### config.mk
export PLATFORM = ihp-sg13g2
export DESIGN_NAME = mat_serializer
export DESIGN_NICKNAME = d
export VERILOG_FILES = /design/src/rtl/linalg_pkg.sv /design/src/rtl/mat_serializer.sv
export SDC_FILE = /design/constraint.sdc
export NUM_CORES = 1
export LEC_CHECK = 0
export BUFFER_PORTS_ARGS = -buffer_cell sg13g2_buf_2
export CELL_PAD_IN_SITES_DETAIL_PLACEMENT = 0
export CELL_PAD_IN_SITES_GLOBAL_PLACEMENT = 1
export CORE_MARGIN = 20
export CORE_UTILIZATION = 40
export CTS_CLUSTER_SIZE = 7
export DETAILED_ROUTE_END_ITERATION = 8
export HOLD_SLACK_MARGIN = 0.05
export PLACE_DENSITY_LB_ADDON = 0.05
export SETUP_SLACK_MARGIN = 0.3
export SLEW_MARGIN = 20
export SYNTH_ARGS = -nofsm -noshare
export SYNTH_HDL_FRONTEND = slang
export SYNTH_SLANG_ARGS = --single-unit
### constraint.sdc
create_clock -name clk -period 2.65 [get_ports clk]
set_clock_uncertainty 0.05 [all_clocks]
set_input_delay 0.265 -clock clk [delete_from_list [all_inputs] [get_ports clk]]
set_output_delay 0.265 -clock clk [all_outputs]
set_load 0.02 [all_outputs]
### src/rtl/linalg_pkg.sv
// rtl/linalg_pkg.sv - shared linalg types, default element width and index-width helper
package linalg_pkg;

  localparam int FP_W = 32;

  typedef enum logic {
    IDLE = 1'b0,
    SEND = 1'b1
  } mat_ser_state_t;

  // Index width for a count of n items, never narrower than one bit
  function automatic int idx_w(input int n);
    return (n <= 2) ? 1 : $clog2(n);
  endfunction

endpackage

### src/rtl/mat_serializer.sv
// rtl/mat_serializer.sv - packed M x N matrix to row-major scalar stream; optional MAT_SERIALIZER_LAST_EN adds output_elem_last
module mat_serializer
  import linalg_pkg::*;
#(
  parameter int M = 2,
  parameter int N = 3,
  parameter int W = FP_W
) (
  input  logic             clk,
  input  logic             rst,
  input  logic [M*N*W-1:0] input_mat,
  input  logic             input_mat_stb,
  output logic             input_mat_ack,
  output logic [W-1:0]     output_elem,
  output logic             output_elem_stb,
`ifdef MAT_SERIALIZER_LAST_EN
  output logic             output_elem_last,
`endif
  input  logic             output_elem_ack
);

  localparam int TOTAL = M * N;
  localparam int IDX_W = idx_w(TOTAL);
  localparam logic [IDX_W-1:0] LAST_IDX = IDX_W'(TOTAL - 1);

  mat_ser_state_t   r_state;
  logic [IDX_W-1:0] r_idx;
  logic             r_ack;
  logic [W-1:0]     r_buf [TOTAL];

  logic             w_in_xfer;
  logic             w_out_xfer;
  logic [W-1:0]     w_elem;

  assign w_in_xfer  = r_ack & input_mat_stb;
  assign w_out_xfer = (r_state == SEND) & output_elem_ack;

  // FSM, element index and matrix buffer; buffer only loads on an accepted matrix
  always_ff @(posedge clk or negedge rst) begin
    if (!rst) begin
      r_state <= IDLE;
      r_idx   <= '0;
      r_ack   <= 1'b0;
      for (int k = 0; k < TOTAL; k++) begin
        r_buf[k] <= '0;
      end
    end else begin
      case (r_state)
        IDLE: begin
          r_ack <= 1'b1;
          if (w_in_xfer) begin
            for (int k = 0; k < TOTAL; k++) begin
              r_buf[k] <= input_mat[(TOTAL-1-k)*W +: W];
            end
            r_idx   <= '0;
            r_state <= SEND;
            r_ack   <= 1'b0;
          end
        end
        SEND: begin
          if (w_out_xfer) begin
            if (r_idx == LAST_IDX) begin
              r_idx   <= '0;
              r_state <= IDLE;
              r_ack   <= 1'b1;
            end else begin
              r_idx <= r_idx + 1'b1;
            end
          end
        end
        default: r_state <= IDLE;
      endcase
    end
  end

  // Element select from registered buffer and index only
  always_comb begin
    w_elem = '0;
    for (int k = 0; k < TOTAL; k++) begin
      if (r_idx == IDX_W'(k)) begin
        w_elem = r_buf[k];
      end
    end
  end

  assign input_mat_ack   = r_ack;
  assign output_elem     = w_elem;
  assign output_elem_stb = (r_state == SEND);
`ifdef MAT_SERIALIZER_LAST_EN
  assign output_elem_last = (r_state == SEND) && (r_idx == LAST_IDX);
`endif

endmodule
==> key figures, run 1 <==
Clock network
  • Skew-Pair Late Insertion Delay: between 0.3 and 0.4 ns
  • Clk sinks: ~200
  • Clk slew on worst S/H paths: ~0.030 ns
  • CTS Buf Count: 49
  • Post_cts resized: 0
  • H-tree depth: 5
  • Root Buffer: buf_8
  • CTS tree: done
  • Clock Path Buffers: 3

Worst setup path
  • Worst path arrival time: about 1.8 ns
  • Critical path type: flop to primary output
  • CP Max Fanout: 7
  • CP startpoint kind: flop
  • CP Launch Point: r_idx[2]
  • CP required: ~2.3 ns
  • Crit path buf inv count: 4
  • Top delay family on crit path: buffers and inverters
  • Reg2reg start: output_elem_stb
  • Cell mode on critical path: buf_1
  • Max stage delay on crit path: ~0.25 ns
  • Crit path cell chain: buf_1 > buf_1 > buf_1 > mux2_1 > a221oi_1 > a21oi_1 > buf_2
  • Worst setup EP type: primary output
  • Worst path slowest cell: buf_1

Route
  • DRT antenna net count: 0
  • Via Count: between 6000 and 7000
  • DRC Markers: 0
  • Final wirelength: 40.27 mm
  • Vias/cell: about 6
  • WL/cell: approximately 34 um
  • 1st-iter DRT viols: 228
  • Number of detailed-route iterations in the first pass: 4

Final layout
  • Layout cell share with drive strength beyond 1: 24.43%
  • NumNets Final: about 1400
  • N_diodes: 0
  • Post-route insts no fill: between 1000 and 1500
  • Syn-to-layout area delta: 40.50%
  • Most common cell after layout, fill and taps aside: mux2_1
  • Most frequent cells in the layout: mux2_1 (245), buf_2 (234), dfrbpq_1 (197), dlygate4sd3_1 (193), buf_1 (97)

Floorplanning
  • Die ar.: 0.05934 mm^2
  • FP Rows: between 50 and 60
  • Tapcells: 0
  • Chip height: roughly 240 um
  • Core ar.: between 0.04 and 0.05 mm^2
  • IO Count: 230
  • Die width: 243.6 um
  • Initial Util: 40.76%

Synth
  • Synth area leader: dfrbpq_1
  • Compound-Gate Fraction of Synth Area: 6.954%
  • Net Count, Synth: around 850
  • Avg Cell Area, Syn: 25.28 um^2
  • Xor/xnor share of the synthesized area: 0%
  • Syn Inst Count: around 660
  • Simple-Gate Fraction of Synth Area: between 2 and 3%
  • Yosys cell types: 22
  • Seq cells post-synth: 197
  • Area contributors post-synth: dfrbpq_1 (58%), mux2_1 (27%), buf_8 (3.1%)
  • Syn. warnings: 1
  • Multiplexer share of the synthesized area: between 20% and 30%
  • Synth top area share: between 50% and 60%
  • Seq/Total Area, Yosys: around three fifths
  • Combinational family with the most area after synthesis: multiplexers
  • Mapped Area: roughly 0.017 mm^2

Job
  • Max-cap viol count: 0

Global routing
  • Vias in the first global route: ~8000
  • Largest net degree at the start of global routing: 17
  • Overflow after GRT: 0
  • GRT Util Overall: under 10%
  • Antenna violations before repair: 0
  • First-pass GRT wire length: roughly 60 mm

STA
  • Slew HR: about four fifths
  • Final count of hold timing violations: 0
  • Crit share post-route: roughly 78%
  • Hold slack: about 0.17 ns
  • Final Critical Period: roughly 2.1 ns
  • Max-fanout violation count: 1
  • RSZ-0062 raised after global routing: no
  • Final Setup Violations: 0
  • Worst-margin pin slew: 0.4877 ns
  • Setup ws final: about 0.57 ns
  • TNS Setup: 0 ns
  • Final slew viol count: 0
  • Fmax: slightly below 500 MHz

Pwr
  • Leak Pwr: around 1300 nW
  • Worst vdd rail ir drop: 10.80 mV
  • Final Power: 13.32 mW
  • Pwr dens: between 500 and 600 mW/mm^2

Placed design
  • DP Cell Count: between 900 and 1000
  • Final HPWL DP: a little over 30 mm
  • RePlAce Congestion: 0.5474
  • Worst slack, placed: 0.9055 ns
  • Buffers on Ports: 229

Min path
  • Type of the most critical hold path: input port to asynchronous set/reset pin

Outcome
  • Violated checks: fanout limit
  • Status: complete, but fails checks
[power by group]
part,switching (mW),internal [mW],total (mW)
Clock,0.920,1.80,2.72
Sequential,0.510,6.06,6.57
Combinational,1.86,2.17,4.03
Total,3.29,10.0,13.3
[what timing repair did]
action | 4_1_cts | 5_1_grt
hold buffers | 193 | 0
setup buffers | 0 | 0
endpoints found under the hold margin | 193 | 0
[sequential cells by signal, summed over array words and instances (netlist names)]
name / cells
r_buf: 192
input_mat_ack: 1
output_elem_stb: 1
r_idx: 3
[final timing paths]
check,endpoint,slack [ns],cells past startpoint
worst max-delay path,output_elem[10],0.57,7
worst min-delay path,r_buf[112],0.17,2
worst max register to register,r_buf[35],1.00,5
worst min register to register,r_buf[155],0.27,1
max in group asynchronous,r_buf[127],1.59,5
min in group clk,r_buf[155],0.27,1
[layout make-up]
class	instances	area, um^2
inverters	6	36.29
clock buffers	49	1504
multi-input cells	405	6076
flip-flops and latches	197	9651
repair buffers	525	6002
clock inverters	5	27.22
fillers	2037	17380
[synthesized netlist by cell type (all sizes together)]
| master | count |
|---|---|
| a21oi | 28 |
| a221oi | 17 |
| a22oi | 25 |
| and2 | 4 |
| and3 | 8 |
| buf | 48 |
| dfrbpq | 197 |
| inv | 6 |
| mux2 | 245 |
| nand2 | 2 |
| nand2b | 23 |
| nand3 | 4 |
| nand3b | 2 |
| nor2 | 4 |
| nor2b | 1 |
| o21ai | 42 |
[metal layers]
metal	share of wire, %	track usage [%]	wire [um]	vias up
Metal1	-	-	-	3632
Metal3	47	15.13	19020	43
Metal4	1.1	0.1486	423	0
Metal2	52	20.82	20830	3264
Metal5	0	0	0	-
[stage by stage]
stage	cell area [um^2]	util [%]
after detailed placement	18610	45.76
after global routing	23300	57.27
after global placement	18610	45.76
after floorplan	16580	-
final	23300	57.27
after CTS	23300	57.27
[cells by family (layout without fill, tap and decap cells)]
family	count (synthesis)	count (layout)
multiplexers	245	245
flip-flops	197	197
AO/OA/AOI/OAI	112	112
buffers and inverters	54	585
AND/OR/NAND/NOR	48	48
Note: power is estimated with default switching activity, not from simulation.
==> run 2, diff against run 1 <==
==> constraint.sdc (replaced) <==
create_clock -name clk -period 1.9 [get_ports clk]
set_clock_uncertainty 0.05 [all_clocks]
set_input_delay 0.19 -clock clk [delete_from_list [all_inputs] [get_ports clk]]
set_output_delay 0.19 -clock clk [all_outputs]
set_load 0.02 [all_outputs]
==> key figures, run 2 (synthesis gave the netlist of run 1 again) <==
STA
  • Slew HR: 88.99% (+8.4 points)
  • RSZ-0062 raised after global routing: yes
  • Setup ws final: 0.2568 ns (-0.3144 ns)
  • TNS Setup: 0 ns (unchanged)
  • Crit share post-route: 86.49%
  • Final slew viol count: 0 (unchanged)
  • Final count of hold timing violations: 0 (unchanged)
  • Max-fanout violation count: 1 (unchanged)
  • Final Setup Violations: 0 (unchanged)
  • Hold slack: 0.1368 ns (-0.03725 ns)
  • Worst-margin pin slew: 0.2759 ns (-0.2118 ns)
  • Fmax: between 600 and 700 MHz
  • Final Critical Period: about 1.6 ns

Global routing
  • First-pass GRT wire length: 60.62 mm (+2.3%)
  • GRT Util Overall: 9.091% (+0.21 points)
  • Routing usage on Metal3: 15.43% (+0.30 points)
  • Metal4 global-route usage: 0.2674% (+0.12 points)
  • Vias in the first global route: 8102 (+1.2%)
  • Largest net degree at the start of global routing: 17 (unchanged)
  • Overflow after GRT: 0 (unchanged)
  • Grt peak-use layer: Metal2
  • Antenna violations before repair: 0 (unchanged)
  • Grt Metal2 use: 21.27% (+0.45 points)

Worst setup path
  • Cell mode on critical path: buf_16
  • Worst path slowest cell: dfrbpq_2
  • Worst path arrival time: 1.40 ns (-0.36 ns)
  • Crit path buf inv count: 4 (unchanged)
  • CP startpoint kind: flop
  • Crit path cell chain: buf_8 > buf_16 > buf_16 > mux2_1 > a21oi_1 > a221oi_1 > buf_2
  • Worst setup EP type: primary output
  • Critical path type: flop to primary output
  • Max stage delay on crit path: 0.23 ns (-0.02 ns)
  • CP required: 1.66 ns (-0.68 ns)
  • Top delay family on crit path: buffers and inverters
  • CP Max Fanout: 7 (unchanged)

Clock network
  • Clock Path Buffers: 3 (unchanged)
  • H-tree depth: 5 (unchanged)
  • CTS Buf Count: 49 (unchanged)
  • CTS tree: done
  • Root Buffer: buf_8
  • Clk slew on worst S/H paths: 0.03 ns (about the same)
  • Skew-Pair Late Insertion Delay: 0.38 ns (about the same)
  • Clk sinks: 197 (unchanged)

Final layout
  • Reg with most FFs: r_buf
  • Top flop regs: r_buf x192, r_idx x3
  • Most frequent cells in the layout: mux2_1 (245), buf_2 (242), dlygate4sd3_1 (194), dfrbpq_1 (194), buf_1 (83)
  • Syn-to-layout area delta: 46.33%
  • NumNets Final: 1411 (+2.2%)
  • Final Core Density: 59.65% (+2.4 points)
  • FILL cells: 1961 (-3.7%)
  • N_diodes: 0 (unchanged)
  • Most common cell after layout, fill and taps aside: mux2_1
  • Post-route insts no fill: 1218 (+2.6%)
  • Layout cell share with drive strength beyond 1: 28.49% (+4.1 points)
  • Max FFs per register: 192 (unchanged)
  • Fin area: 0.02426 mm^2 (+4.2%)

Route
  • Number of detailed-route iterations in the first pass: 4 (unchanged)
  • DRT antenna net count: 0 (unchanged)
  • DRC Markers: 0 (unchanged)
  • 1st-iter DRT viols: 264 (+16%)
  • Final wirelength: 41.21 mm (+2.3%)
  • Vias/cell: 5.846 (about the same)
  • WL/cell: 33.83 um (-0.28%)
  • Via Count: 7121 (+2.6%)

Floorplanning
  • Chip height: 243.6 um (unchanged)
  • Die width: 243.6 um (unchanged)
  • Core ar.: 0.04068 mm^2 (unchanged)
  • Initial Util: 40.76% (unchanged)
  • IO Count: 230 (unchanged)
  • Die ar.: 0.05934 mm^2 (unchanged)
  • FP Rows: 53 (unchanged)
  • Tapcells: 0 (unchanged)

Placed design
  • RePlAce Congestion: 0.5469 (about the same)
  • Placed inst area: 0.01870 mm^2 (+0.45%)
  • DP Cell Count: 946 (+0.64%)
  • Final HPWL DP: 31.39 mm (+1.8%)
  • Worst slack, placed: 0.3515 ns (-0.5540 ns)
  • Buffers on Ports: 229 (unchanged)

Outcome
  • Status: complete, but fails checks
  • Violated checks: fanout limit

Pwr
  • Worst vdd rail ir drop: 15.14 mV (+40%)
  • Leak Pwr: 1278 nW (-2.5%)
  • Final Power: 19.51 mW (+46%)
  • Pwr dens: 804.0 mW/mm^2 (+41%)

Min path
  • Type of the most critical hold path: input port to flop

Job
  • Max-cap viol count: 0 (unchanged)
==> run 2: cell types whose count changed in the layout (fill, tap and decap cells not counted), sizes merged <==
cell / change
buf: +30
dlygate4sd3: +1
==> run 2: worst paths after layout <==
kind / depth (start not counted) / slack [ns] / start / end
max: 7 / 0.26 / r_idx[0] / output_elem[27]
min: 3 / 0.14 / input_mat_stb / r_buf[151]
max reg2reg: 5 / 0.53 / output_elem_stb / r_buf[22]
min reg2reg: 1 / 0.26 / r_buf[82] / r_buf[82]
max in group asynchronous: 5 / 0.74 / rst / r_buf[29]
min in group asynchronous: 2 / 0.42 / rst / r_buf[147]
==> run 2: repair_timing <==
item | 4_1_cts | 5_1_grt
setup endpoints to repair | 32 | 32
resized for setup | 53 | 42
hold buffers | 194 | 0
setup buffers | 11 | 13
endpoints found under the hold margin | 199 | 0
pin swaps | 9 | 18
==> run 2: worst reg2reg max path, stage by stage (launching register included) <==
cell,delay [ns]
dfrbpq_1,0.21
nand3b_1,0.29
buf_4,0.17
buf_2,0.14
buf_1,0.20
mux2_1,0.18
==> run 2: area by class of cell <==
| type | count | area, um^2 | area share, % |
|---|---|---|---|
| flip-flops and latches | 197 | 9656 | 39.80 |
| repair buffers | 556 | 6909 | 28.48 |
| multi-input cells | 405 | 6124 | 25.24 |
| clock buffers | 49 | 1504 | 6.199 |
| inverters | 6 | 43.55 | 0.1795 |
| clock inverters | 5 | 27.22 | 0.1122 |
==> run 2: metal layers <==
metal	wire length (um)	share of wire (%)
Metal2	20680	50
Metal3	19570	47
Metal4	952	2.3
Metal5	0	0
==> run 2: where the power goes <==
| part | switching [mW] | internal [mW] |
|---|---|---|
| Clock | 1.26 | 2.51 |
| Sequential | 0.742 | 8.46 |
| Combinational | 2.79 | 3.74 |
| Total | 4.79 | 14.7 |
==> run 3, diff against run 2 <==
--- a/config.mk
+++ b/config.mk
@@ -8,14 +8,13 @@
 export BUFFER_PORTS_ARGS = -buffer_cell sg13g2_buf_2
 export CELL_PAD_IN_SITES_DETAIL_PLACEMENT = 0
 export CELL_PAD_IN_SITES_GLOBAL_PLACEMENT = 1
-export CORE_MARGIN = 20
 export CORE_UTILIZATION = 40
 export CTS_CLUSTER_SIZE = 7
 export DETAILED_ROUTE_END_ITERATION = 8
 export HOLD_SLACK_MARGIN = 0.05
 export PLACE_DENSITY_LB_ADDON = 0.05
+export REMOVE_ABC_BUFFERS = 1
 export SETUP_SLACK_MARGIN = 0.3
-export SLEW_MARGIN = 20
 export SYNTH_ARGS = -nofsm -noshare
 export SYNTH_HDL_FRONTEND = slang
 export SYNTH_SLANG_ARGS = --single-unit
==> key figures, run 3 (synthesis gave the netlist of run 1 again) <==
STA
  • Final count of hold timing violations: 0 (unchanged)
  • TNS Setup: 0 ns (unchanged)
  • Final Critical Period: 1.537 ns (-0.1064 ns)
  • Crit share post-route: 80.88% (-5.6 points)
  • RSZ-0062 raised after global routing: yes
  • Worst-margin pin slew: 0.2583 ns (-0.01763 ns)
  • Slew HR: 89.70% (+0.70 points)
  • Final Setup Violations: 0 (unchanged)
  • Fmax: 650.7 MHz (+6.9%)
  • Max-fanout violation count: 1 (unchanged)
  • Setup ws final: 0.3632 ns (+0.1064 ns)
  • Final slew viol count: 0 (unchanged)

Worst setup path
  • Worst setup EP type: primary output
  • R2R depth: 5 (unchanged)
  • WP depth: 7 (unchanged)
  • CP Max Fanout: 8 (+1)
  • Crit path cell chain: buf_8 > buf_8 > buf_16 > mux2_1 > a22oi_1 > o21ai_1 > buf_2
  • Max stage delay on crit path: 0.20 ns (-0.03 ns)
  • Crit path buf inv count: 4 (unchanged)
  • CP required: 1.66 ns (about the same)
  • Cell mode on critical path: buf_8
  • R2R setup slack: 0.46 ns (-0.07 ns)
  • Worst path arrival time: 1.30 ns (-0.10 ns)
  • Critical path type: flop to primary output
  • Top delay family on crit path: buffers and inverters
  • CP startpoint kind: flop
  • Worst path slowest cell: dfrbpq_2

Placed design
  • Placed inst area: 0.01872 mm^2 (+0.11%)
  • Buffers on Ports: 229 (unchanged)
  • Final HPWL DP: 29.40 mm (-6.3%)
  • Worst slack, placed: 0.4218 ns (+0.07026 ns)
  • RePlAce Congestion: 0.5750 (+5.1%)

Route
  • Number of detailed-route iterations in the first pass: 4 (unchanged)
  • WL/cell: 32.55 um (-3.8%)
  • Routed Metal2 length: 21.98 mm (+6.2%)
  • Via Count: 7032 (-1.2%)
  • 1st-iter DRT viols: 311 (+18%)
  • Metal4 Wirelength: 345 um (-64%)
  • DRT antenna net count: 0 (unchanged)
  • Final wirelength: 39.39 mm (-4.4%)
  • Vias/cell: 5.812 (-0.60%)
  • DRC Markers: 0 (unchanged)
  • Highest routed layer: Metal4
  • Wire length on Metal3: 17.07 mm (-13%)

Floorplanning
  • Die ar.: 0.05693 mm^2 (-4.1%)
  • Tapcells: 0 (unchanged)
  • Die width: 238.6 um (-2.1%)
  • FP Rows: 53 (unchanged)
  • Initial Util: 40.76% (unchanged)
  • Chip height: 238.6 um (-2.1%)
  • IO Count: 230 (unchanged)
  • Core ar.: 0.04068 mm^2 (unchanged)

Clock network
  • Clk sinks: 197 (unchanged)
  • H-tree depth: 5 (unchanged)
  • Root Buffer: buf_8
  • CTS tree: done
  • Clk slew on worst S/H paths: 0.03 ns (about the same)
  • CTS Buf Count: 49 (unchanged)
  • Clock Path Buffers: 3 (unchanged)
  • Skew-Pair Late Insertion Delay: 0.37 ns (about the same)

Final layout
  • Syn-to-layout area delta: 45.27%
  • Reg with most FFs: r_buf
  • Fin area: 0.02409 mm^2 (-0.73%)
  • Layout cell share with drive strength beyond 1: 28.43% (-0.060 points)
  • Final Core Density: 59.22% (-0.43 points)
  • Max FFs per register: 192 (unchanged)
  • NumNets Final: 1403 (-0.57%)
  • Most frequent cells in the layout: mux2_1 (245), buf_2 (243), dfrbpq_1 (194), dlygate4sd3_1 (193), buf_1 (76)
  • N_diodes: 0 (unchanged)
  • Most common cell after layout, fill and taps aside: mux2_1
  • Top flop regs: r_buf x192, r_idx x3

Global routing
  • GRT Util Overall: 8.992% (-0.099 points)
  • Largest net degree at the start of global routing: 17 (unchanged)
  • Vias in the first global route: 8007 (-1.2%)
  • Overflow after GRT: 0 (unchanged)
  • First-pass GRT wire length: 58.72 mm (-3.1%)
  • Antenna violations before repair: 0 (unchanged)

Min path
  • Type of the most critical hold path: input port to asynchronous set/reset pin

Pwr
  • Pwr dens: 798.0 mW/mm^2 (-0.74%)
  • Leak Pwr: 1283 nW (+0.38%)
  • Worst vdd rail ir drop: 9.365 mV (-38%)

Job
  • Max-cap viol count: 0 (unchanged)

Outcome
  • Status: complete, but fails checks
  • Violated checks: fanout limit
run 3: cell types whose count changed in the layout (fill, tap and decap cells not counted), moves of 3 or more:
cell	delta
a21oi_1	+3
buf_16	-3
buf_1	-7
a21oi_2	-3
run 3: final timing paths:
check | start | end
min reg2reg | r_buf[99] | r_buf[99]
min in group clk | r_buf[99] | r_buf[99]
min | rst | r_buf[4]
max reg2reg | output_elem_stb | r_buf[131]
max | r_idx[0] | output_elem[31]
max in group asynchronous | rst | input_mat_ack
run 3: metrics by stage:
step | hold WS (ns) | total power [mW] | cells
global route | 0.1009 | 20.09 | 1210
floorplan | 0.2370 | 13.63 | 608
detailed placement | 0.2583 | 14.59 | 948
global placement | 0.2580 | 14.47 | 948
finish | 0.1107 | 19.22 | 1210
CTS | 0.1051 | 18.92 | 1204
run 3: cell type report:
class | instances | area (um^2)
clock buffers | 49 | 1504
clock inverters | 5 | 27.22
fillers | 1995 | 16590
inverters | 6 | 39.92
multi-input cells | 405 | 6107
flip-flops and latches | 197 | 9656
repair buffers | 548 | 6753
run 3: per-layer routing:
metal,track usage [%],vias to the layer above
Metal5,0,-
Metal4,0,0
Metal3,13.95,55
Metal2,22.98,3291
Metal1,-,3686
run 3: what timing repair did:
action | 4_1_cts | 5_1_grt
endpoints found under the hold margin | 196 | 0
setup endpoints to repair | 32 | 32
hold buffers | 193 | 0
gates resized for setup | 47 | 44
pin swaps | 5 | 14
setup buffers | 9 | 6
run 3: report_power, final:
part | switching, mW | internal (mW) | total (mW)
Combinational | 2.63 | 3.62 | 6.25
Sequential | 0.729 | 8.46 | 9.19
Clock | 1.27 | 2.51 | 3.78
